File: config.mk
export PLATFORM = asap7
export DESIGN_NAME = act_mem_ext_port_ctrl
export DESIGN_NICKNAME = d
export VERILOG_FILES = /design/src/rtl/act_mem_ext_port_ctrl_pkg.sv /design/src/rtl/act_mem_rd_fifo.sv /design/src/rtl/act_mem_ext_port_ctrl.sv
export SDC_FILE = /design/constraint.sdc
export NUM_CORES = 1
export LEC_CHECK = 0
export ABC_AREA = 1
export BUFFER_PORTS_ARGS = -buffer_cell BUFx4_ASAP7_75t_R
export CAP_MARGIN = 30
export CORE_MARGIN = 0.5
export CORE_UTILIZATION = 35
export CORNER = BC
export DETAILED_ROUTE_END_ITERATION = 10
export PLACE_DENSITY = 0.56
export SLEW_MARGIN = 0
export SYNTH_ARGS = -nofsm -noshare
export SYNTH_HDL_FRONTEND = slang
export SYNTH_SLANG_ARGS = --single-unit
File: constraint.sdc
# times in ps, capacitances in fF
create_clock -name clk -period 435 [get_ports clk]
set_clock_uncertainty 20 [all_clocks]
set_input_delay 65.25 -clock clk [delete_from_list [all_inputs] [get_ports clk]]
set_output_delay 65.25 -clock clk [all_outputs]
set_load 0.5 [all_outputs]
File: src/rtl/act_mem_ext_port_ctrl_pkg.sv
// Shared defaults and FSM state type for the activation-memory external-port initiator.
package act_mem_ext_port_ctrl_pkg;

    localparam int unsigned ADDR_W_DEF = 14;
    localparam int unsigned DATA_W_DEF = 32;
    localparam int unsigned LEN_W_DEF  = 15;

    typedef enum logic [2:0] {
        ST_IDLE,
        ST_WR,
        ST_RD,
        ST_RD_DRAIN,
        ST_FIN
    } state_e;

endpackage

File: src/rtl/act_mem_rd_fifo.sv
// Two-entry read-data FIFO; a push and a pop may happen in the same cycle.
module act_mem_rd_fifo
    import act_mem_ext_port_ctrl_pkg::*;
#(
    parameter int unsigned DATA_W = DATA_W_DEF
) (
    input  logic              clk,
    input  logic              reset,
    input  logic              push_i,
    input  logic [DATA_W-1:0] push_data_i,
    input  logic              pop_i,
    output logic [DATA_W-1:0] head_o,
    output logic [1:0]        count_o
);

    logic [DATA_W-1:0] mem_q [2];
    logic              wr_ptr_q;
    logic              rd_ptr_q;
    logic [1:0]        cnt_q;
    logic              do_push;
    logic              do_pop;

    assign do_pop  = pop_i && (cnt_q != 2'd0);
    assign do_push = push_i && ((cnt_q != 2'd2) || do_pop);

    always_ff @(posedge clk) begin
        if (reset) begin
            mem_q[0] <= '0;
            mem_q[1] <= '0;
            wr_ptr_q <= 1'b0;
            rd_ptr_q <= 1'b0;
            cnt_q    <= 2'd0;
        end else begin
            if (do_push) begin
                mem_q[wr_ptr_q] <= push_data_i;
                wr_ptr_q        <= !wr_ptr_q;
            end
            if (do_pop) begin
                rd_ptr_q <= !rd_ptr_q;
            end
            if (do_push && !do_pop) begin
                cnt_q <= cnt_q + 2'd1;
            end else if (do_pop && !do_push) begin
                cnt_q <= cnt_q - 2'd1;
            end
        end
    end

    assign head_o  = mem_q[rd_ptr_q];
    assign count_o = cnt_q;

endmodule

File: src/rtl/act_mem_ext_port_ctrl.sv
// Burst initiator for the activation memory external port: stream writes in, stream reads out.
module act_mem_ext_port_ctrl
    import act_mem_ext_port_ctrl_pkg::*;
#(
    parameter int unsigned ADDR_W = ADDR_W_DEF,
    parameter int unsigned DATA_W = DATA_W_DEF,
    parameter int unsigned LEN_W  = LEN_W_DEF
) (
    input  logic              clk,
    input  logic              reset,
    input  logic              cmd_valid,
    output logic              cmd_ready,
    input  logic              cmd_write,
    input  logic [ADDR_W-1:0] cmd_base,
    input  logic [LEN_W-1:0]  cmd_len,
    input  logic              s_valid,
    output logic              s_ready,
    input  logic [DATA_W-1:0] s_data,
    output logic              m_valid,
    input  logic              m_ready,
    output logic [DATA_W-1:0] m_data,
    output logic              m_last,
    output logic              busy,
    output logic              done,
    output logic              err,
    output logic              wr_en_ext,
    output logic [ADDR_W-1:0] wr_addr_ext,
    output logic [DATA_W-1:0] wr_data_ext,
    output logic              rd_en_ext,
    output logic [ADDR_W-1:0] rd_addr_ext,
    input  logic [DATA_W-1:0] rd_data_ext
);

    // Extra headroom bit so a long len cannot wrap the end-address sum back into range.
    localparam int unsigned SUM_W = ((ADDR_W + 1 > LEN_W) ? ADDR_W + 1 : LEN_W) + 1;

    state_e            state_q, state_d;
    logic [ADDR_W-1:0] addr_cnt_q, addr_cnt_d;
    logic [LEN_W-1:0]  beat_cnt_q, beat_cnt_d;
    logic [LEN_W-1:0]  pop_cnt_q, pop_cnt_d;
    logic [LEN_W-1:0]  len_q, len_d;
    logic              err_q, err_d;
    logic [ADDR_W-1:0] rd_addr_q, rd_addr_d;
    logic              inflight_q;

    logic [SUM_W-1:0]  cmd_end;
    logic              cmd_illegal;
    logic [1:0]        fifo_cnt;
    logic              pop;
    logic              wr_fire;
    logic              rd_room;
    logic              rd_issue;
    logic              last_beat;
    logic              last_pop;

    assign cmd_end     = SUM_W'(cmd_base) + SUM_W'(cmd_len);
    assign cmd_illegal = (cmd_len == '0) || (cmd_end > (SUM_W'(1) << ADDR_W));

    assign m_valid   = (fifo_cnt != 2'd0);
    assign pop       = m_valid && m_ready;
    assign wr_fire   = (state_q == ST_WR) && s_valid;
    // Words already buffered or in flight, less the one leaving now, must leave a free slot.
    assign rd_room   = ({1'b0, fifo_cnt} + {2'b00, inflight_q}) < (3'd2 + {2'b00, pop});
    assign rd_issue  = (state_q == ST_RD) && rd_room;
    assign last_beat = (beat_cnt_q == len_q - LEN_W'(1));
    assign last_pop  = (pop_cnt_q == len_q - LEN_W'(1));

    always_comb begin
        state_d    = state_q;
        addr_cnt_d = addr_cnt_q;
        beat_cnt_d = beat_cnt_q;
        pop_cnt_d  = pop_cnt_q;
        len_d      = len_q;
        err_d      = err_q;
        rd_addr_d  = rd_addr_q;
        if (pop) begin
            pop_cnt_d = pop_cnt_q + LEN_W'(1);
        end
        unique case (state_q)
            ST_IDLE: begin
                if (cmd_valid) begin
                    len_d      = cmd_len;
                    addr_cnt_d = cmd_base;
                    beat_cnt_d = '0;
                    pop_cnt_d  = '0;
                    err_d      = cmd_illegal;
                    if (cmd_illegal) begin
                        state_d = ST_FIN;
                    end else if (cmd_write) begin
                        state_d = ST_WR;
                    end else begin
                        state_d = ST_RD;
                    end
                end
            end
            ST_WR: begin
                if (wr_fire) begin
                    addr_cnt_d = addr_cnt_q + ADDR_W'(1);
                    beat_cnt_d = beat_cnt_q + LEN_W'(1);
                    if (last_beat) begin
                        state_d = ST_FIN;
                    end
                end
            end
            ST_RD: begin
                if (rd_issue) begin
                    rd_addr_d  = addr_cnt_q;
                    addr_cnt_d = addr_cnt_q + ADDR_W'(1);
                    beat_cnt_d = beat_cnt_q + LEN_W'(1);
                    if (last_beat) begin
                        state_d = ST_RD_DRAIN;
                    end
                end
            end
            ST_RD_DRAIN: begin
                if (pop && last_pop && !inflight_q) begin
                    state_d = ST_FIN;
                end
            end
            ST_FIN: begin
                state_d = ST_IDLE;
                err_d   = 1'b0;
            end
            default: begin
                state_d = ST_IDLE;
            end
        endcase
    end

    always_ff @(posedge clk) begin
        if (reset) begin
            state_q    <= ST_IDLE;
            addr_cnt_q <= '0;
            beat_cnt_q <= '0;
            pop_cnt_q  <= '0;
            len_q      <= '0;
            err_q      <= 1'b0;
            rd_addr_q  <= '0;
            inflight_q <= 1'b0;
        end else begin
            state_q    <= state_d;
            addr_cnt_q <= addr_cnt_d;
            beat_cnt_q <= beat_cnt_d;
            pop_cnt_q  <= pop_cnt_d;
            len_q      <= len_d;
            err_q      <= err_d;
            rd_addr_q  <= rd_addr_d;
            inflight_q <= rd_issue;
        end
    end

    act_mem_rd_fifo #(
        .DATA_W (DATA_W)
    ) u_rd_fifo (
        .clk         (clk),
        .reset       (reset),
        .push_i      (inflight_q),
        .push_data_i (rd_data_ext),
        .pop_i       (pop),
        .head_o      (m_data),
        .count_o     (fifo_cnt)
    );

    assign cmd_ready   = (state_q == ST_IDLE);
    assign busy        = (state_q != ST_IDLE);
    assign done        = (state_q == ST_FIN);
    assign err         = done && err_q;
    assign s_ready     = (state_q == ST_WR);
    assign m_last      = m_valid && last_pop;
    assign wr_en_ext   = wr_fire;
    assign wr_addr_ext = wr_fire ? addr_cnt_q : '0;
    assign wr_data_ext = wr_fire ? s_data : '0;
    assign rd_en_ext   = rd_issue;
    // Held rather than zeroed when idle: the memory samples it every cycle to pick the read half.
    assign rd_addr_ext = rd_issue ? addr_cnt_q : rd_addr_q;

endmodule
==> qor_table.md, run 1 <==
| Quantity | Reported |
| --- | --- |
| Run status | finished clean |
| Sum of routed wire segments on M2 | 1230 um |
| CTS Sinks | 147 |
| Share of synthesized cell area in full adder, half adder and majority cells | 0.0997% |
| Setup crit end kind | output pin |
| All-Layer GR Usage | 8.43% |
| Signed area change from the synthesized netlist to the final layout | 23.0% |
| Initial DRT Pass Iterations | 4 |
| Max-capacitance violation count | 0 |
| Final count of pins violating max slew | 0 |
| Main flop type after synthesis | DFFHQNx1 |
| CTS root buf | BUFx4 |
| Shortest period the worst path allows | 419 ps |
| Rel. slew slack | 49.9% |
| Std cell rows | 71 |
| Arrival time at the worst endpoint | 334 ps |
| Reported leakage power | 108 nW |
| Clk Latency, worst-skew pair | 64 ps |
| Clock transition at the registers of the reported paths | 12 ps |
| Total die area | 416 sq um |
| Number of remaining DRC errors | 0 |
| Routed vias/inst | 6.76 |
| Top fanout value on the critical path | 6 |
| DPL Wire Length | 2130 um |
| Data required, critical path | 350 ps |
| Worst setup path category | flip-flop to output pin |
| Remaining antenna violation count | 0 |
| Element type at the critical path start | flip-flop |
| Net Count, Synth | 1209 |
| Share of the cycle needed by the critical path after routing | 96.4% |
| Share of the synthesized area in the top cell type | 32.6% |
| Complex-gate fraction of the synthesized area | 25.2% |
| Worst-Margin Slew | 160 ps |
| I/O pin count | 200 |
| Reg-to-reg startpoint | len_q[1] |
| Dominant combinational cell family by area after synthesis | simple AND/OR/NAND/NOR gates |
| Biggest area consumer among synthesized cells | DFFHQNx1 |
| M4 Routed Length | 220 um |
| First-pass GRT wire length | 4490 um |
| Pin count of the biggest net entering global routing | 51 |
| Share of synthesized registers carrying an async set or reset | 0% |
| Total M3 wirelength after detailed routing | 1340 um |
| Aggregate routed wire length | 2880 um |
| Initial Utilization | 35.5% |
| CTS tree | done |
| Count of different cell masters after synthesis | 37 |
| Register bit count reported by yosys | 147 |
| Filler cell count in the final layout | 1858 |
| Overall die width | 20.4 um |
| Power Dens Cells | 10300 mW/mm^2 |
| Count of cells along the worst register-to-register path | 14 |
| Via count of the first global-routing pass | 9166 |
| Die Ht | 20.4 um |
| Seq/Total Area, Yosys | 32.6% |
| Reg2reg setup slack | 104 ps |
| NumNets Final | 1420 |
| Largest cells by area after synthesis | DFFHQNx1 33%, NOR2x1 8.4%, INVx1 5.7% |
| Core footprint | 371 sq um |
| Count of inserted antenna diode cells | 0 |
| Basic-gate share of the synthesized area counting and, or, nand and nor cells | 27.0% |
| Summed instance area of the synthesized netlist | 132 sq um |
| Endpoints failing setup | 0 |
| Tot Pwr | 0.00167 W |
| Total of warnings raised by yosys | 1 |
| CTS HTree Levels | 4 |
| Drt wl/cell | 1.95 um |
| Endpoint of the most critical setup path | m_last |
| Endpoint of the worst-slack reg-to-reg timing path | state_q[2] |
| Multi-input gate area in the final layout | 76.9 sq um |
| Share of cells above drive strength 1 | 34.6% |
| Post-synthesis cell count | 1110 |
| Fin Setup TNS | 0 ps |
| Worst-case vdd ir drop | 0.00327 V |
| Critical Path Start | len_q[1] |
| Largest buffer count on any clock path | 2 |
| Placer's final routability congestion estimate | 0.550 |
| Number of buffers created by CTS | 17 |
| Post-synthesis xor/xnor area fraction | 5.99% |
| Worst Hold Slack | 3.37 ps |
| Class of the worst hold path | input pin to flip-flop |
| Sequential cell area | 42.9 sq um |
| Setup repair after global routing missed its margin | false |
| Via count | 9976 |
| Number of I/O port buffers | 199 |
| GRT Residual Overflow | 0 |
| Upper clock frequency limit | 2.39 GHz |
| 1st-iter DRT viols | 159 |
| Average footprint of a synthesized cell | 0.119 sq um |
| Final Hold Viols | 0 |
[flip-flops by register name, indices dropped and copies added, names as in the netlist, named ones only]
signal	flops
addr_cnt_q	14
beat_cnt_q	15
err_q	1
inflight_q	1
len_q	15
pop_cnt_q	15
rd_addr_q	14
state_q	3
u_rd_fifo.count_o	2
u_rd_fifo.mem_q	64
u_rd_fifo.rd_ptr_q	1
u_rd_fifo.wr_ptr_q	1
[kinds of logic after synthesis]
logic type                 count (synthesis)
DFF                                      147
adders and majority gates                  1
xor gates and xnor gates                  49
buffers and inverters                    230
AOI/OAI and AO/OA                        304
and+or+nand+nor                          379
[cells in the mapped netlist (all sizes together) (3+ instances only)]
master  instances
INV           171
DFFHQN        147
NOR2          132
NAND2          93
AO21           85
AND3           84
BUF            59
OA21           50
OAI21          45
AND2           39
XOR2           36
AO32           35
AO22           32
AOI21          32
OA211          17
XNOR2          13
NAND3          10
NOR3            7
OR4             5
AOI211          3
AOI221          3
OR2             3
[worst min-delay path by stage]
stage	startpoint	depth (start not counted)	slack, ps	end
2_1_floorplan	addr_cnt_q[8]	1	19	addr_cnt_q[8]
3_3_place_gp	len_q[7]	1	20	len_q[7]
3_5_place_dp	len_q[7]	1	21	len_q[7]
4_1_cts	rd_data_ext[23]	2	0.01	u_rd_fifo.mem_q[0][23]
5_1_grt	rd_data_ext[24]	2	0.03	u_rd_fifo.mem_q[0][24]
6_report	rd_data_ext[24]	2	3	u_rd_fifo.mem_q[0][24]
[through the flow]
stage	instance area [sq um]	std cells	util [%]	setup slack, ps
4_1_cts	161	1462	43.4	3.57
5_1_grt	162	1476	43.7	0.601
2_1_floorplan	132	1110	-	99.5
6_report	162	1476	43.7	15.9
3_5_place_dp	153	1402	41.2	54.6
3_3_place_gp	152	1401	41.1	58.5
[power breakdown]
| group | internal, W | switching [W] |
|---|---|---|
| clock | 0.000289 | 0.000229 |
| combinational | 0.000265 | 0.000300 |
| sequential | 0.000560 | 0.0000285 |
[layout make-up]
| cell class | count | share of cell area (%) |
|---|---|---|
| multi-input cells | 733 | 47.5 |
| flip-flops and latches | 147 | 26.5 |
| repair buffers | 251 | 15.2 |
| inverters | 171 | 4.62 |
| clock buffers | 21 | 2.61 |
| well taps | 142 | 2.56 |
| clock inverters | 11 | 1.04 |
[layer usage]
metal | track usage, % | vias up
M1 | - | 4088
M2 | 20.1 | 5285
M3 | 16.4 | 478
M4 | 2.62 | 119
M5 | 2.01 | 4
M6 | 0 | 2
M7 | 0 | -
[repair_timing]
action | in CTS | in global routing
resized for setup | 2 | 2
pin swaps | 1 | 1
setup endpoints to repair | 1 | 1
hold buffers | 27 | 3
setup buffers | 1 | 11
endpoints found under the hold margin | 50 | 5
cloned | 0 | 0
[critical path: stages, from the launching register on]
cell and delay [ps]:
DFFHQNx2 52, NAND2x2 17, NOR2x2 15, NAND2x2 19, NOR2x2 15, NAND2x2 15, NOR2x2 15, NAND2x2 18
OAI21x1 13, NAND2x2 17, XOR2x2 26, AND5x1 28, BUFx4 18
[placed cells by master, fill, tap and decap left out, types with 21 or more instances in the layout]
master	Yosys	final
BUFx4	0	200
INVx1	171	171
DFFHQNx1	147	143
NOR2x1	126	126
AO21x1	85	85
AND3x1	84	84
NAND2x1	85	84
OA21x2	50	50
OAI21x1	45	45
AND2x2	38	38
AO32x1	35	35
XOR2x2	34	34
AOI21x1	32	32
AO22x1	32	32
BUFx2	55	31
BUFx3	0	21
Power figures use the tool's default switching activity.
==> inputs of run 2 (changes only) <==
CELL_PAD_IN_SITES_DETAIL_PLACEMENT = 1   (was not set)
CELL_PAD_IN_SITES_GLOBAL_PLACEMENT = 2   (was not set)
PLACE_DENSITY = 0.82   (was 0.56)
==> run 2 against run 1 <==
Net effect:
- cell area grew 0.53%
- critical path depth is 1 lower
- core utilization increased by 0.23 points
- maximum frequency is essentially flat
- first-iteration DRC count shrank 2.5%
- register-to-register slack got worse by 8 ps
- combinational power is essentially flat
- largest power group is now clock
==> qor_table.md, run 2 (same netlist as run 1, synthesis figures left out) <==
| Quantity | Reported | Change |
| --- | --- | --- |
| Initial Utilization | 35.5% | unchanged |
| Sequential cell area | 42.9 sq um | unchanged |
| Count of cells along the worst register-to-register path | 17 | +3 |
| Initial DRT Pass Iterations | 3 | -1 |
| Cell depth of the worst min-delay path | 2 | unchanged |
| Net switching share of the total power | 32.9% | -0.45 points |
| Endpoints failing setup | 0 | unchanged |
| Total M3 wirelength after detailed routing | 1470 um | +9.7% |
| Worst-case vdd ir drop | 0.00363 V | +11% |
| I/O pin count | 200 | unchanged |
| Share of cells above drive strength 1 | 34.6% | unchanged |
| Largest buffer count on any clock path | 2 | unchanged |
| Endpoint of the worst-slack reg-to-reg timing path | state_q[2] |  |
| Number of remaining DRC errors | 0 | unchanged |
| Sequential share of power | 33.8% | -1.4 points |
| Via count of the first global-routing pass | 9794 | +6.9% |
| Total die area | 416 sq um | unchanged |
| All-Layer GR Usage | 8.96% | +0.53 points |
| Tot Pwr | 0.00174 W | +4.4% |
| Worst setup path category | flip-flop to output pin |  |
| Count of inserted antenna diode cells | 0 | unchanged |
| Share of the cycle needed by the critical path after routing | 96.3% | about the same |
| NumNets Final | 1420 | unchanged |
| Most common cell after layout, fill and taps aside | BUFx4 |  |
| Clk Latency, worst-skew pair | 64 ps | about the same |
| Power Dens Cells | 10700 mW/mm^2 | +3.8% |
| Largest register FFs | 64 | unchanged |
| Aggregate routed wire length | 3040 um | +5.5% |
| Run status | finished clean |  |
| Net switching power of the design | 0.000574 W | +2.9% |
| M4 Routed Length | 189 um | -14% |
| Setup crit end kind | output pin |  |
| Overall die width | 20.4 um | unchanged |
| CTS root buf | BUFx4 |  |
| Reg2reg setup slack | 96 ps | -8 ps |
| Gate power share | 32.2% | -1.6 points |
| Signed area change from the synthesized netlist to the final layout | 23.7% |  |
| Setup repair after global routing missed its margin | false |  |
| Remaining antenna violation count | 0 | unchanged |
| Commonest cells after routing, fill and taps aside | 200 x BUFx4, 171 x INVx1, 143 x DFFHQNx1 |  |
| Highest Signal Layer | M5 |  |
| Final count of pins violating max slew | 0 | unchanged |
| Pin count of the biggest net entering global routing | 51 | unchanged |
| PnR worst setup slack | 16.1 ps | +0.270 ps |
| CTS HTree Levels | 4 | unchanged |
| Drt wl/cell | 2.06 um | +5.5% |
| Top fanout value on the critical path | 6 | unchanged |
| Filler cell count in the final layout | 2424 | +30% |
| Core footprint | 371 sq um | unchanged |
| Cell Int Power | 0.00117 W | +5.1% |
| Data required, critical path | 350 ps | about the same |
| Worst setup slack before clock tree synthesis | 55.1 ps | +0.524 ps |
| 1st-iter DRT viols | 155 | -2.5% |
| Min-Delay Endpoint | len_q[14] |  |
| Reported leakage power | 108 nW | +0.31% |
| GRT Residual Overflow | 0 | unchanged |
| Reg-to-reg startpoint | len_q[1] |  |
| CTS Sinks | 147 | unchanged |
| Arrival time at the worst endpoint | 334 ps | about the same |
| Element type at the critical path start | flip-flop |  |
| Sum of routed wire segments on M2 | 1260 um | +2.3% |
| Worst-Margin Slew | 159 ps | -1.77 ps |
| Number of I/O port buffers | 199 | unchanged |
| Min-Delay Startpoint | cmd_len[14] |  |
| First-pass GRT wire length | 4750 um | +5.9% |
| Final Hold Viols | 0 | unchanged |
| Via count | 9997 | +0.21% |
| Shortest period the worst path allows | 419 ps | -0.270 ps |
| Placer's final routability congestion estimate | 0.544 | -1.1% |
| Max-capacitance violation count | 0 | unchanged |
| Std cell rows | 71 | unchanged |
| Fin Setup TNS | 0 ps | unchanged |
| Class of the worst hold path | input pin to flip-flop |  |
| Register with the most flip-flops | u_rd_fifo.mem_q |  |
| Routed vias/inst | 6.77 | +0.21% |
| Proportion of power drawn by the clock network | 33.9% | +2.9 points |
| Clock transition at the registers of the reported paths | 13 ps | about the same |
| Multi-input gate area in the final layout | 76.9 sq um | unchanged |
| Upper clock frequency limit | 2.39 GHz | about the same |
| Worst Hold Slack | 3.96 ps | +0.592 ps |
| DPL Wire Length | 2280 um | +7.0% |
| Die Ht | 20.4 um | unchanged |
| CTS tree | done |  |
| Rel. slew slack | 50.4% | +0.55 points |
| Number of buffers created by CTS | 17 | unchanged |
run 2: cell types whose count changed in the layout (fill, tap and decap cells not counted), sizes merged:
cell | previous run | this run
BUF | 272 | 273
INV | 179 | 177
CKINVDC | 3 | 4
run 2: metrics by stage:
step,cell area (sq um),utilization (%),cells
floorplan,132,-,1110
global placement,152,41.1,1401
detailed placement,152,41.1,1401
CTS,162,43.7,1466
global route,163,43.9,1476
finish,163,43.9,1476
run 2: worst max-delay path, cell delays in order, from the launching register on:
cell,delay (ps)
DFFHQNx2,52
NAND2x2,17
NOR2x2,15
NAND2x2,20
BUFx3,17
NOR2x1,15
XOR2x2,30
XOR2x2,22
AOI221x1,10
AND4x1,23
AND5x1,28
BUFx4,18
run 2: worst max path at each step:
stage | slack, ps | to | startpoint | cells past startpoint
6_report | 16 | m_last | len_q[1] | 11
5_1_grt | 0.5 | m_last | len_q[1] | 11
4_1_cts | 2 | m_last | len_q[1] | 12
3_5_place_dp | 55 | m_last | len_q[1] | 12
3_3_place_gp | 59 | m_last | len_q[1] | 12
2_1_floorplan | 100 | m_last | len_q[0] | 12
run 2: metal layers:
metal | vias to the layer above | GRT usage [%]
M1 | 4087 | -
M2 | 5364 | 20.2
M3 | 412 | 18.3
M4 | 134 | 2.54
M5 | 0 | 2.52
M6 | 0 | 0
M7 | - | 0
run 2: power by group through the flow:
stage | combinational, W | sequential (W) | clock [W]
after CTS | 0.000554 | 0.000592 | 0.000598
after global placement | 0.000542 | 0.000607 | 0
after global routing | 0.000590 | 0.000592 | 0.000614
after floorplan | 0.000457 | 0.000598 | 0
final | 0.000562 | 0.000590 | 0.000592
after detailed placement | 0.000544 | 0.000608 | 0
run 2: repair_timing:
action	CTS	global route
pin swaps	1	2
endpoints found under the hold margin	64	0
hold buffers	32	0
setup endpoints to repair	1	1
setup buffers	1	10
gates resized for setup	2	2
run 2: cell type report:
class / count / share of cell area, %
Clock inverter: 10 / 1.22
Multi-Input combinational cell: 733 / 47.2
Tap cell: 142 / 2.54
Inverter: 171 / 4.59
Clock buffer: 22 / 3.06
Timing Repair Buffer: 251 / 15.0
Sequential cell: 147 / 26.4
==> inputs of run 3 (changes only) <==
ABC_AREA = not set   (was 1)
PLACE_DENSITY = 0.81   (was 0.82)
==> run 3 against run 2 <==
Net effect:
- non-clock buffer count fell by 8
- critical path depth fell by 3
- sequential share of layout area rose by 0.89 points
- synthesized cell count fell by 8.6%
- worst hold slack improved by 4.2 ps
- highest routed layer unchanged
- die area fell by 2.8%
- largest power group is now combinational logic
- synthesized area fell by 2.9%
- global-route usage rose by 0.10 points
==> qor_table.md, run 3 <==
| Quantity | Reported | Change |
| --- | --- | --- |
| Run status | finished clean |  |
| Clk Latency, worst-skew pair | 65 ps | about the same |
| Core footprint | 360 sq um | -2.8% |
| All-Layer GR Usage | 9.06% | +0.10 points |
| Element type at the critical path start | flip-flop |  |
| Die Ht | 20.1 um | -1.4% |
| Power Dens Cells | 14100 mW/mm^2 | +31% |
| Register bit count reported by yosys | 147 | unchanged |
| Largest buffer count on any clock path | 2 | unchanged |
| Routed vias/inst | 7.12 | +5.2% |
| Net Count, Synth | 1113 | -7.9% |
| Register with the most flip-flops | u_rd_fifo.mem_q |  |
| Share of the cycle needed by the critical path after routing | 96.2% | -0.12 points |
| Summed instance area of the synthesized netlist | 128 sq um | -2.9% |
| Overall die width | 20.1 um | -1.4% |
| Min-Delay Startpoint | cmd_len[10] |  |
| Share of cells above drive strength 1 | 45.0% | +10 points |
| Seq/Total Area, Yosys | 33.5% | +0.98 points |
| Remaining antenna violation count | 0 | unchanged |
| # Post-CTS Setup Buffers | 0 | -1 |
| Library cell appearing most often on the critical path | XNOR2x2 |  |
| Number of I/O port buffers | 199 | unchanged |
| Aggregate routed wire length | 2980 um | -2.0% |
| Endpoint of the worst-slack reg-to-reg timing path | pop_cnt_q[14] |  |
| CTS Sinks | 147 | unchanged |
| Clock transition at the registers of the reported paths | 16 ps | +2 ps |
| Top-count cell post-synth | DFFHQNx1 |  |
| Top fanout value on the critical path | 10 | +4 |
| Std cell rows | 70 | -1.4% |
| Filler cell count in the final layout | 2276 | -6.1% |
| Final count of pins violating max slew | 0 | unchanged |
| Initial DRT Pass Iterations | 4 | +1 |
| Layout Utilization | 43.7% | -0.23 points |
| First-pass GRT wire length | 4750 um | -0.11% |
| Worst-case vdd ir drop | 0.00386 V | +6.3% |
| Placer's final routability congestion estimate | 0.539 | -0.85% |
| Worst setup path category | flip-flop to output pin |  |
| GRT Residual Overflow | 0 | unchanged |
| Share of the synthesized area in the top cell type | 33.5% | +0.98 points |
| Final Hold Viols | 0 | unchanged |
| Main flop type after synthesis | DFFHQNx1 |  |
| Drt wl/cell | 2.18 um | +6.0% |
| Number of remaining DRC errors | 0 | unchanged |
| Biggest area consumer among synthesized cells | DFFHQNx1 |  |
| Sum of routed wire segments on M2 | 1320 um | +4.9% |
| Commonest cells in the synthesized netlist | 147 x DFFHQNx1, 110 x INVx1, 94 x OA21x2, 82 x AND3x1, 79 x NAND2x1 |  |
| Commonest cells after routing, fill and taps aside | 200 x BUFx4, 144 x DFFHQNx1, 110 x INVx1 |  |
| Average footprint of a synthesized cell | 0.126 sq um | +6.3% |
| Signed area change from the synthesized netlist to the final layout | 23.2% |  |
| Fin Setup TNS | 0 ps | unchanged |
| Rel. slew slack | 55.1% | +4.7 points |
| Largest register FFs | 64 | unchanged |
| CTS tree | done |  |
| Reg-to-reg startpoint | u_rd_fifo.count_o[1] |  |
| Shortest period the worst path allows | 418 ps | -0.534 ps |
| Number of buffers created by CTS | 17 | unchanged |
| Critical Path, Cell by Cell | AND5x2 -> AND4x1 -> XNOR2x2 -> XNOR2x2 -> OR5x1 -> OR4x1 -> NOR2x1 -> BUFx4 |  |
| Via count of the first global-routing pass | 9489 | -3.1% |
| Pin count of the biggest net entering global routing | 51 | unchanged |
| Arrival time at the worst endpoint | 333 ps | about the same |
| Count of inserted antenna diode cells | 0 | unchanged |
| Cell depth of the worst min-delay path | 2 | unchanged |
| Class of the worst hold path | input pin to flip-flop |  |
| Share of synthesized registers carrying an async set or reset | 0% | unchanged |
| Total of warnings raised by yosys | 1 | unchanged |
| CTS root buf | BUFx4 |  |
| Worst-Margin Slew | 144 ps | -15.0 ps |
| Count of cells along the worst register-to-register path | 9 | -8 |
| Slowest stage cell, crit path | DFFHQNx1 |  |
| Setup crit end kind | output pin |  |
| Reported leakage power | 106 nW | -1.6% |
| Min-Delay Endpoint | len_q[10] |  |
| M4 Routed Length | 176 um | -6.9% |
| Total M3 wirelength after detailed routing | 1380 um | -6.1% |
| Most common cell after layout, fill and taps aside | BUFx4 |  |
| Post-synthesis cell count | 1014 | -8.6% |
| CTS HTree Levels | 4 | unchanged |
| Data required, critical path | 350 ps | about the same |
| Worst Hold Slack | 8.13 ps | +4.17 ps |
| Post-route design area | 157 sq um | -3.3% |
| Setup repair after global routing missed its margin | false |  |
| I/O pin count | 200 | unchanged |
| Longest individual stage delay on the worst path | 53 ps | about the same |
| DPL Wire Length | 2190 um | -3.8% |
| Count of different cell masters after synthesis | 39 | +5.4% |
| Reg2reg setup slack | 86 ps | -9 ps |
| NumNets Final | 1311 | -7.7% |
| Total die area | 404 sq um | -2.8% |
| Initial Utilization | 35.5% | -0.055 points |
| Largest cells by area after synthesis | DFFHQNx1 34%, OA21x2 7.5%, AND3x1 5.6% |  |
| Endpoints failing setup | 0 | unchanged |
| Area post-placement | 149 sq um | -2.5% |
| Via count | 9725 | -2.7% |
| Upper clock frequency limit | 2.39 GHz | +0.13% |
| Largest delay share family, worst path | simple AND/OR/NAND/NOR gates |  |
| Worst Path Buf+Inv | 1 | -1 |
| Max-capacitance violation count | 0 | unchanged |
| 1st-iter DRT viols | 183 | +18% |
## run 3: changes by cell type after synthesis, moves of 28 or more
cell,previous run,this run
AO21x1,85,29
INVx1,171,110
OR3x1,2,31
AO32x1,35,2
OA21x2,50,94
NOR2x1,126,27
XNOR2x2,13,41
## run 3: worst max-delay path by stage
stage	from	endpoint	cells past startpoint
2_1_floorplan	m_ready	pop_cnt_q[14]	10
3_3_place_gp	m_ready	pop_cnt_q[14]	10
3_5_place_dp	m_ready	pop_cnt_q[14]	10
4_1_cts	len_q[2]	m_last	8
5_1_grt	len_q[3]	m_last	8
6_report	len_q[3]	m_last	8
## run 3: per-stage QoR
step,total power (W),instances,setup slack [ps]
2_1_floorplan,0.00151,1014,79.3
3_3_place_gp,0.00168,1299,60.1
3_5_place_dp,0.00169,1300,57.9
4_1_cts,0.00223,1365,8.31
5_1_grt,0.00229,1365,4.35
6_report,0.00221,1365,16.7
## run 3: what timing repair did
| item | CTS | global route |
|---|---|---|
| setup endpoints to repair | 0 | 2 |
| gates resized for setup | 0 | 2 |
| hold buffers | 33 | 0 |
| endpoints found under the hold margin | 65 | 0 |
## run 3: cell families after synthesis
family                     count (synthesis)  synth area share (%)
and+or+nand+nor                          332                  23.9
AOI/OAI and AO/OA                        286                  26.0
buffers and inverters                    175                  7.53
adders and majority gates                  8                 0.821
DFF                                      147                  33.5
xor gates and xnor gates                  66                  8.28
## run 3: power by group
part	internal (W)	switching, W
clock network	0.000293	0.000245
logic	0.000542	0.000421
registers	0.000617	0.0000937
total	0.00145	0.000761
## run 3: routing by layer
layer	GRT usage [%]	part of all wire, %	up-vias
M1	-	-	3894
M2	21.4	44	5286
M3	17.6	46	396
M4	2.60	5.9	149
M5	2.59	3.7	0
M6	0	0	0
M7	0	0	-
## run 3: final cells by class
type	count	area (sq um)	area share, %
inverter	111	4.87	3.09
clock inverter	12	2.17	1.38
sequential	147	42.9	27.3
timing repair buffer	243	23.9	15.2
clock buffer	20	4.16	2.64
tap	140	4.08	2.59
multi-input combinational	692	75.3	47.9
